==> src/rtl/accel_run_sequencer.sv <==
// accel_run_sequencer: bring-up run controller for an HLS "main" accelerator.
// Preloads words through the accelerator's slave RAM port, pulses start,
// times the run (with a watchdog), then streams a result block back out.
//
// Handshakes: a transfer happens on a rising clock edge where valid and ready
// are both high. A source holds valid and its data stable until that edge.
// cmd_ready and load_ready are combinational; everything else is registered.
module accel_run_sequencer #(
  parameter int ADDR_W     = 10,
  parameter int DATA_W     = 64,
  parameter int SIZE_W     = 7,
  parameter int XFER_BITS  = 32,
  parameter int WORD_BYTES = 4,
  parameter int CNT_W      = 32,
  parameter int TIMEOUT    = 200000000
) (
  input  logic                  clock,
  input  logic                  reset,
  input  logic                  cmd_valid,
  output logic                  cmd_ready,
  input  logic [ADDR_W-1:0]     cmd_base,
  input  logic [15:0]           cmd_load_len,
  input  logic [15:0]           cmd_read_len,
  input  logic                  load_valid,
  output logic                  load_ready,
  input  logic [31:0]           load_data,
  output logic                  res_valid,
  input  logic                  res_ready,
  output logic [31:0]           res_data,
  output logic                  start_port,
  input  logic                  done_port,
  output logic [1:0]            S_oe_ram,
  output logic [1:0]            S_we_ram,
  output logic [2*ADDR_W-1:0]   S_addr_ram,
  output logic [2*DATA_W-1:0]   S_Wdata_ram,
  output logic [2*SIZE_W-1:0]   S_data_ram_size,
  input  logic [2*DATA_W-1:0]   Sout_Rdata_ram,
  input  logic [1:0]            Sout_DataRdy,
  output logic                  run_done,
  output logic [1:0]            status,
  output logic [CNT_W-1:0]      cycles,
  output logic [2:0]            dbg_state
);

  typedef enum logic [2:0] {
    IDLE  = 3'd0,
    LOAD  = 3'd1,
    START = 3'd2,
    RUN   = 3'd3,
    READ  = 3'd4,
    OUT   = 3'd5,
    FIN   = 3'd6
  } state_t;

  localparam logic [SIZE_W-1:0] XFER = SIZE_W'(XFER_BITS);
  localparam logic [ADDR_W-1:0] STEP = ADDR_W'(WORD_BYTES);
  localparam logic [CNT_W-1:0]  TMO  = CNT_W'(TIMEOUT);

  state_t              state;
  logic [ADDR_W-1:0]   base_q;
  logic [ADDR_W-1:0]   addr;
  logic [15:0]         load_rem;
  logic [15:0]         read_rem;
  logic                pending;   // a slave access is on the bus awaiting DataRdy
  logic                oe0;
  logic                we0;
  logic [31:0]         wdata;
  logic [SIZE_W-1:0]   size_q;
  logic [CNT_W-1:0]    counter;
  logic [CNT_W-1:0]    cnt_inc;
  logic                rdy0;

  assign rdy0    = Sout_DataRdy[0];
  assign cnt_inc = counter + CNT_W'(1);

  // Only channel 0 of the dual-channel slave port is used.
  assign S_oe_ram        = {1'b0, oe0};
  assign S_we_ram        = {1'b0, we0};
  assign S_addr_ram      = {{ADDR_W{1'b0}}, addr};
  assign S_Wdata_ram     = {{(2*DATA_W-32){1'b0}}, wdata};
  assign S_data_ram_size = {{SIZE_W{1'b0}}, size_q};

  assign cmd_ready  = (state == IDLE);
  assign load_ready = (state == LOAD) && pending && rdy0;
  assign dbg_state  = state;

  logic unused_inputs;
  assign unused_inputs = ^{Sout_Rdata_ram[2*DATA_W-1:32], Sout_DataRdy[1]};

  // Run sequencer: command latch, preload writes, start/run timing, readback.
  always_ff @(posedge clock) begin
    if (reset) begin
      state      <= IDLE;
      base_q     <= '0;
      addr       <= '0;
      load_rem   <= '0;
      read_rem   <= '0;
      pending    <= 1'b0;
      oe0        <= 1'b0;
      we0        <= 1'b0;
      wdata      <= '0;
      size_q     <= '0;
      counter    <= '0;
      cycles     <= '0;
      status     <= 2'b00;
      start_port <= 1'b0;
      run_done   <= 1'b0;
      res_valid  <= 1'b0;
      res_data   <= '0;
    end else begin
      start_port <= 1'b0;
      run_done   <= 1'b0;
      case (state)
        IDLE: begin
          if (cmd_valid) begin
            base_q   <= cmd_base;
            addr     <= cmd_base;
            load_rem <= cmd_load_len;
            read_rem <= cmd_read_len;
            status   <= 2'b00;
            cycles   <= '0;
            if (cmd_load_len != 16'd0) begin
              state <= LOAD;
            end else begin
              state      <= START;
              start_port <= 1'b1;
            end
          end
        end
        LOAD: begin
          if (!pending) begin
            if (load_valid) begin
              we0     <= 1'b1;
              wdata   <= load_data;
              size_q  <= XFER;
              pending <= 1'b1;
            end
          end else if (rdy0) begin
            we0      <= 1'b0;
            size_q   <= '0;
            pending  <= 1'b0;
            addr     <= addr + STEP;
            load_rem <= load_rem - 16'd1;
            if (load_rem == 16'd1) begin
              state      <= START;
              start_port <= 1'b1;
            end
          end
        end
        START: begin
          counter <= '0;
          state   <= RUN;
        end
        RUN: begin
          counter <= cnt_inc;
          if (done_port) begin
            cycles <= cnt_inc;
            status <= 2'b01;
            addr   <= base_q;
            if (read_rem != 16'd0) begin
              state   <= READ;
              oe0     <= 1'b1;
              size_q  <= XFER;
              pending <= 1'b1;
            end else begin
              state    <= FIN;
              run_done <= 1'b1;
            end
          end else if (cnt_inc == TMO) begin
            cycles   <= TMO;
            status   <= 2'b10;
            state    <= FIN;
            run_done <= 1'b1;
          end
        end
        READ: begin
          if (pending && rdy0) begin
            res_data  <= Sout_Rdata_ram[31:0];
            res_valid <= 1'b1;
            oe0       <= 1'b0;
            size_q    <= '0;
            pending   <= 1'b0;
            state     <= OUT;
          end
        end
        OUT: begin
          if (res_ready) begin
            res_valid <= 1'b0;
            addr      <= addr + STEP;
            read_rem  <= read_rem - 16'd1;
            if (read_rem == 16'd1) begin
              state    <= FIN;
              run_done <= 1'b1;
            end else begin
              state   <= READ;
              oe0     <= 1'b1;
              size_q  <= XFER;
              pending <= 1'b1;
            end
          end
        end
        FIN: begin
          state <= IDLE;
        end
        default: begin
          state <= IDLE;
        end
      endcase
    end
  end

endmodule

==> config.mk <==
export PLATFORM = asap7
export DESIGN_NAME = accel_run_sequencer
export DESIGN_NICKNAME = d
export VERILOG_FILES = /design/src/rtl/accel_run_sequencer.sv
export SDC_FILE = /design/constraint.sdc
export NUM_CORES = 1
export LEC_CHECK = 0
export BUFFER_PORTS_ARGS = -buffer_cell BUFx2_ASAP7_75t_R
export CAP_MARGIN = 20
export CORE_UTILIZATION = 55
export CORNER = TC
export DETAILED_ROUTE_END_ITERATION = 12
export PLACE_DENSITY_LB_ADDON = 0.2
export REMOVE_ABC_BUFFERS = 1
export SLEW_MARGIN = 10
export SYNTH_ARGS = -nofsm -noshare
export SYNTH_HDL_FRONTEND = slang
export SYNTH_SLANG_ARGS = --single-unit
==> constraint.sdc <==
# times in ps, capacitances in fF
create_clock -name clock -period 1090 [get_ports clock]
set_input_delay 218 -clock clock [delete_from_list [all_inputs] [get_ports clock]]
set_output_delay 218 -clock clock [all_outputs]
set_load 0.5 [all_outputs]
Yosys cells after proc, flatten, opt, wreduce, memory -nomap -nowiden

Index checks and enable logic that the tools add are counted.

Flip-flop bits (word level): 198
Input port bits: 210
Output and inout port bits: 240
Logic and storage cells: 142

$add $sub $neg: 4
Eq/ne operators: 21
Mux-type cells: 71
Bitwise logic cells: 1
Reduce and logical (&&, ||, !) cells: 28

Operators with widths:

| kind                                               | number |
|---|---|
| one-hot mux 32 bit (2 select lines)                | 2 |
| two-way mux 32 bit                                 | 3 |
| two-way mux 16 bit                                 | 5 |
| one-hot mux 16 bit (2 select lines)                | 2 |
| two-way mux 7 bit                                  | 8 |
| two-way mux 10 bit                                 | 5 |
| one-hot mux 10 bit (4 select lines)                | 1 |
| adder 32 x 1 -> 32 bit, second input constant      | 1 |
| == test 16 x 1 -> 1 bit, second input constant     | 2 |
| == test 32 x 28 -> 1 bit, second input constant    | 1 |
| nonzero test 16 bit                                | 2 |
| subtractor 16 x 1 -> 16 bit, second input constant | 2 |
| one-hot mux 7 bit (4 select lines)                 | 1 |
| two-way mux 3 bit                                  | 8 |
| two-way mux 1 bit                                  | 23 |
| inequality test 2 bit, second input constant       | 9 |
| one-hot mux 3 bit (6 select lines)                 | 1 |
| AND reduction 6 bit                                | 3 |
| AND reduction 3 bit                                | 5 |
| two-way mux 2 bit                                  | 6 |
| nonzero test 2 bit                                 | 6 |
| adder 10 x 3 -> 10 bit, second input constant      | 1 |
| inequality test 3 bit, second input constant       | 3 |
| AND reduction 8 bit                                | 1 |
| 16 further kinds                                   | 24 |

Longest topological paths before layout

Gate-level depths: netlist of the first run.

Depth after elaboration: 5
Mapped depth: 13
Gate-level depth less buffers: 8

Worst setup path after synthesis of the first run

No wires, ideal clock.

Path type: in2out
Start point: input port Sout_DataRdy[0]
End point: output port load_ready
Arrival: 264.7 ps
Data required time: 872.0 ps
Slack: 607.3 ps
Stages on the path: 2
Buffers on the path: 0
Cell sequence: AND2x2 AND2x2

Word-level cells in the longest chain between the ends: 1

RTL lines:

| what               | line | RTL |
|---|---|---|
| start: declaration | 38   | `input logic [1:0] Sout_DataRdy,` |
| logical AND 1 bit  | 84   | `assign load_ready = (state == LOAD) && pending && rdy0;` |
| end: declaration   | 25   | `output logic load_ready,` |

Every way passes these cells.

Worst setup path after layout of the first run

Start point: register counter[0]
End point: register cycles[19]

Word-level cells in the longest chain between the ends: 4
Elaborated cells on any way between the ends: 6
Classes of those cells: add/sub: 1; eq/ne: 2; mux: 2; reduce/logical: 1

RTL lines:

| what                                   | line | RTL |
|---|---|---|
| start: declaration                     | 69   | `logic [CNT_W-1:0] counter;` |
| start signal: assignment               | 155  | `counter <= cnt_inc;` |
| adder 32 x 1 -> 32 bit *               | 74   | `assign cnt_inc = counter + CNT_W'(1);` |
| == test 32 x 28 -> 1 bit               | 169  | `end else if (cnt_inc == TMO) begin` |
| inequality test 3 bit (no source line) | --   |  |
| AND reduction 3 bit (no source line)   | --   |  |
| end signal: assignment                 | 157  | `cycles <= cnt_inc;` |
| end: declaration                       | 41   | `output logic [CNT_W-1:0] cycles,` |

Mark *: on every way between the ends. The rest lies on a longest branch, timed or not.
A chain may end at the register's enable or synchronous reset.

==> results of run 1 <==
## Yosys cell counts, drive strengths merged
library cell	count	area share
BUF	206	0.098
DFFHQN	192	0.36
INV	172	0.048
NAND2	98	0.055
OA211	91	0.068
AO21	77	0.043
AND2	58	0.033
OA21	58	0.038
NOR2	49	0.028
OR3	41	0.023
AND3	39	0.022
AO221	21	0.020
OR4	21	0.014
AOI21	20	0.015
OR2	19	0.011
AND4	15	0.0098
AOI221	15	0.020
XNOR2	13	0.014
AO22	12	0.010
OAI21	12	0.0090
OR5	12	0.0090
AO32	10	0.0075
OAI22	9	0.0084
AOI22	8	0.0075
AOI211	7	0.0079
AND5	5	0.0038
NOR3	5	0.0052
XOR2	5	0.0052
OA22	4	0.0038
OA222	3	0.0034
TIELO	1	0.00028
## state kept, by name (all words and copies together) (netlist names)
| name | count |
|---|---|
| res_valid | 1 |
| cycles | 32 |
| status | 2 |
| dbg_state | 3 |
| wdata | 32 |
| run_done | 1 |
| size_q | 1 |
| read_rem | 16 |
| addr | 10 |
| start_port | 1 |
| pending | 1 |
| load_rem | 16 |
| counter | 32 |
| res_data | 32 |
| we0 | 1 |
| base_q | 10 |
| oe0 | 1 |
## layout make-up
class | instances | area (um^2)
Fill cell | 1546 | 102
Multi-Input combinational cell | 727 | 76.6
Sequential cell | 192 | 56.0
Timing Repair Buffer | 236 | 17.3
Inverter | 172 | 7.55
Clock buffer | 22 | 5.32
Tie cell | 121 | 5.29
Tap cell | 122 | 3.56
Clock inverter | 10 | 2.11
## report_power, final
part | switching, W | leakage, nW | total, W | internal [W]
Combinational | 0.000130 | 103 | 0.000262 | 0.000132
Sequential | 0.0000339 | 42.5 | 0.000304 | 0.000270
Clock | 0.0000905 | 9.97 | 0.000203 | 0.000112
Total | 0.000254 | 155 | 0.000768 | 0.000514
## final timing paths
kind	end	slack, ps	cells past startpoint
max	cycles[19]$_SDFFE_PP0P_	486	8
min	cycles[15]$_SDFFE_PP0P_	58	1
max reg2reg	cycles[19]$_SDFFE_PP0P_	486	8
min reg2reg	cycles[15]$_SDFFE_PP0P_	58	1
## per-layer routing
metal / routed length, um / vias to the layer above / part of all wire / track usage
M2: 1400 / 6097 / 0.41 / 0.285
M6: 1 / 0 / 0.00029 / 0
M7: 0 / - / 0 / 0
M4: 353 / 202 / 0.10 / 0.0326
M5: 169 / 3 / 0.050 / 0.0389
M1: - / 4529 / - / -
M3: 1490 / 822 / 0.44 / 0.201
## cells by family (layout without fill, tap and decap cells)
| group | Yosys count | after routing | share of synthesized area |
|---|---|---|---|
| other cells | 1 | 121 | 0.000281 |
| compound gates | 347 | 347 | 0.262 |
| buf+inv | 378 | 440 | 0.146 |
| simple gates | 362 | 362 | 0.213 |
| flops | 192 | 192 | 0.360 |
| xor+xnor | 18 | 18 | 0.0187 |
## stage by stage
step	instance area [um^2]	setup WS (ps)	cells	power, W	util
after floorplan	145	499	1212	0.000516	-
after global placement	166	503	1570	0.000571	0.603
after detailed placement	166	503	1570	0.000573	0.603
after CTS	174	489	1602	0.000770	0.630
after global routing	174	468	1602	0.000792	0.630
final	174	486	1602	0.000768	0.630
## cell usage in the layout, fill, tap and decap left out, types with 7 or more instances in the layout
cell type	netlist	routed
AND2x2	58	58
AND3x1	39	39
AND4x1	15	15
AO21x1	76	76
AO221x1	21	21
AO22x1	12	12
AO32x1	10	10
AOI211x1	7	7
AOI21x1	20	20
AOI221x1	15	15
AOI22x1	8	8
BUFx10	0	17
BUFx2	200	231
DFFHQNx1	192	192
INVx1	172	171
NAND2x1	98	98
NOR2x1	49	49
OA211x2	91	91
OA21x2	58	58
OAI21x1	12	12
OAI22x1	9	9
OR2x2	19	19
OR3x1	41	41
OR4x1	21	21
OR5x1	12	12
TIELOx1	1	121
XNOR2x2	12	12
==> results.txt, run 1 <==
Hold Crit Class - reg -> reg
Post-CTS Setup Bufs - 0
Crit-path most repeated cell - OR5x1
Critical-path cell list - OR5x1, OR3x1, OR4x1, AND2x2, OR5x1, OR5x1, AO21x2, AOI221x1
CTS clock-pin slew for the worst setup and hold paths - 19 ps
Setup violators final - 0
Critical Path AT - 670 ps
Buffers and inverters on the worst path - 0
Netlist cell types - 35
Vias per Instance - 7.27
Largest net degree at the start of global routing - 89
RSZ-0062 raised after global routing - false
Fmax - 1650 MHz
Hold path start - cycles[15]$_SDFFE_PP0P_
DRT Pass-1 Iters - 4
CTS Sinks - 192
Worst-Margin Slew - 239 ps
Yosys reg bits - 192
CP Class - reg -> reg
WHS - 57.7 ps
I/O Pins - 450
CTS tree - done
Max-Cap Viols - 0
Setup TNS - 0 ps
Fin nets - 1677
Die area - 354 um^2
Slowest CP cell - OR5x1
Crit path capture type - register
Initial DRC Count - 314
Slew Viols, Final - 0
Lkg Pwr - 155 nW
Netlist Area Pre-Place - 155 um^2
WL final - 3.41 mm
Post-Route Skew - 6.84 ps
Cts hold-fix bufs - 0
Drt wl/cell - 2.13 um
Root buf cell - BUFx4
Post-route DRC - 0
Vias in the first global route - 10600
HPWL Detailed - 2.44 mm
Relative slew slack - 0.252
Clk buf depth - 2
Worst Setup SP - counter[0]$_SDFFE_PP0P_
GRT overflow - 0
H-Tree Depth - 4
Power per cell area - 4420 nW/um^2
Share of cells above drive strength 1 - 0.351
Mean Syn Cell Area - 0.120 um^2
Core Box Area - 276 um^2
Max IR drop VDD - 1.41 mV
Initial Utilization - 0.564
Fin crit share - 0.554
Die width - 18.8 um
Final Hold Viols - 0
Critical path required time - 1155 ps
All-layer global routing usage - 0.113
Sequential share of the synthesized area - 0.360
CP peak stage delay - 107 ps
Crit-path leading delay family - simple AND/OR/NAND/NOR gates
GPL Wtd Cong - 0.560
Die Y - 18.8 um
Crit start category - register
# diodes - 0
Syn Inst Count - 1298
Post-cts resize count - 0
Worst-Skew Late Latency - 87 ps
Reg-to-reg critical path startpoint - counter[0]$_SDFFE_PP0P_
First-pass GRT wire length - 5.32 mm
Port bufs - 231
Inserted Clock Buffers - 17
Std-Cell Rows - 61
Area delta synth->final - 11.8%
Crit path time final - 604 ps
Post-DRT Antenna Nets - 0
CP Max Fanout - 20
Ys Warns - 1
Result of the run - completed
Vias - 11700
No activity file was read; power rests on OpenSTA's default activity.
==> run 2, diff against run 1 <==
--- a/config.mk
+++ b/config.mk
@@ -7,7 +7,7 @@
 export LEC_CHECK = 0
 export BUFFER_PORTS_ARGS = -buffer_cell BUFx2_ASAP7_75t_R
 export CAP_MARGIN = 20
-export CORE_UTILIZATION = 55
+export CORE_UTILIZATION = 52
 export CORNER = TC
 export DETAILED_ROUTE_END_ITERATION = 12
 export PLACE_DENSITY_LB_ADDON = 0.2
==> constraint.sdc (replaced) <==
# times in ps, capacitances in fF
create_clock -name clock -period 600 [get_ports clock]
set_input_delay 120 -clock clock [delete_from_list [all_inputs] [get_ports clock]]
set_output_delay 120 -clock clock [all_outputs]
set_load 0.5 [all_outputs]
==> run 2 against run 1 <==
Effect of this change:
- final area increased by 0.33%
- hold slack got worse by 8.1 ps
- wire length increased by 1.9%
- clock skew decreased by 0.13 ps
- die area increased by 5.1%
- sequential share of layout area decreased by 0.10 points
- largest power group unchanged
==> results.txt, run 2 (synthesis gave the netlist of run 1 again) <==
Result of the run - completed
Vias - 11800
Area delta synth->final - 12.2%
# diodes - 0
Crit path time final - 538 ps
Fmax - 1860 MHz
Power per cell area - 7810 nW/um^2
Final Hold Viols - 0
Post-route DRC - 0
M2 WL - 1.39 mm
Setup violators final - 0
Initial DRC Count - 289
GRT overflow - 0
I/O Pins - 450
DRT Pass-1 Iters - 5
Worst-Skew Late Latency - 88 ps
Port bufs - 231
Crit-path leading delay family - simple AND/OR/NAND/NOR gates
Vias per Instance - 7.32
Fin crit share - 0.897
Fin cells - 1614
H-Tree Depth - 4
Buffers and inverters on the worst path - 2
Die area - 372 um^2
Fin nets - 1686
First-pass GRT wire length - 5.33 mm
CP Max Fanout - 10
Pre-CTS setup slack - 76.0 ps
CTS clock-pin slew for the worst setup and hold paths - 20 ps
Initial Utilization - 0.530
Relative slew slack - 0.267
Critical Path AT - 613 ps
WL final - 3.48 mm
CTS Sinks - 192
Die width - 19.3 um
Crit start category - register
Lkg Pwr - 155 nW
HPWL Detailed - 2.50 mm
Largest net degree at the start of global routing - 66
WHS - 49.6 ps
Setup TNS - 0 ps
Worst Setup Slack, final - 61.9 ps
Post-CTS Setup Bufs - 0
Crit path capture type - register
Critical-path cell list - OR5x1, BUFx3, NOR2x1, XNOR2x2, OR5x1, OR5x1, OR5x1, BUFx3, NAND2x1, AOI221x1
Placed Cells - 1583
GPL Wtd Cong - 0.553
Worst-Margin Slew - 234 ps
Clk buf depth - 2
Crit-path most repeated cell - OR5x1
Vias in the first global route - 10800
Post-Route Skew - 6.72 ps
Root buf cell - BUFx4
RSZ-0062 raised after global routing - false
Fill cell count - 1608
M3 wire len - 1.50 mm
CTS tree - done
Most common cell after layout, fill and taps aside - BUFx2
Commonest non-fill, non-tap cells in the layout - BUFx2 (231), DFFHQNx1 (192), INVx1 (171)
Cts hold-fix bufs - 0
Max-Cap Viols - 0
Drt wl/cell - 2.15 um
CP peak stage delay - 81 ps
Max IR drop VDD - 3.16 mV
Post-DRT Antenna Nets - 0
Die Y - 19.3 um
Hold Crit Class - in -> reg
Post-cts resize count - 0
All-layer global routing usage - 0.110
CP Class - reg -> reg
Slew Viols, Final - 0
Slowest CP cell - OR5x1
Critical path required time - 675 ps
PnR Total Power - 0.00136 W
DR WL M4 - 406 um
Std-Cell Rows - 63
Share of cells above drive strength 1 - 0.355
Inserted Clock Buffers - 17
Core Box Area - 293 um^2
[run 2: worst paths after layout]
check | from | to | slack (ps) | cells after the start
hold reg to reg | cycles[15]$_SDFFE_PP0P_ | cycles[15]$_SDFFE_PP0P_ | 58 | 1
setup / recovery | counter[0]$_SDFFE_PP0P_ | cycles[7]$_SDFFE_PP0P_ | 62 | 10
hold / removal | reset | cycles[23]$_SDFFE_PP0P_ | 50 | 2
setup reg to reg | counter[0]$_SDFFE_PP0P_ | cycles[7]$_SDFFE_PP0P_ | 62 | 10
[run 2: per-layer routing]
metal | track usage | up-vias | part of all wire
M4 | 0.0375 | 197 | 0.12
M3 | 0.201 | 798 | 0.43
M5 | 0.0344 | 0 | 0.051
M1 | - | 4546 | -
M6 | 0 | 0 | 0
M7 | 0 | - | 0
M2 | 0.268 | 6280 | 0.40
[run 2: metrics by stage]
| stage | area (um^2) | utilization |
|---|---|---|
| 2_1_floorplan | 145 | - |
| 3_3_place_gp | 167 | 0.571 |
| 3_5_place_dp | 167 | 0.571 |
| 4_1_cts | 174 | 0.595 |
| 5_1_grt | 174 | 0.595 |
| 6_report | 174 | 0.595 |
[run 2: report_power, final]
part / internal, W / total (W) / switching (W)
Sequential: 0.000491 / 0.000549 / 0.0000576
Clock: 0.000170 / 0.000329 / 0.000159
Combinational: 0.000241 / 0.000483 / 0.000242
[run 2: final cells by class]
| cell class | count | area [um^2] | area share |
|---|---|---|---|
| Clock buffer | 20 | 4.45 | 0.0255 |
| Clock inverter | 11 | 2.54 | 0.0146 |
| Inverter | 172 | 7.55 | 0.0433 |
| Multi-Input combinational cell | 727 | 76.6 | 0.440 |
| Sequential cell | 192 | 56.0 | 0.321 |
| Tap cell | 126 | 3.67 | 0.0211 |
| Tie cell | 121 | 5.29 | 0.0304 |
| Timing Repair Buffer | 245 | 18.2 | 0.104 |
[run 2: worst reg2reg max path: cells and delay by family (launching register included)]
kind                   cells  stage delay, ps
AO/OA/AOI/OAI              1              28
XOR/XNOR                   1              45
buffers and inverters      2              73
flip-flops                 1              79
AND/OR/NAND/NOR            6             302
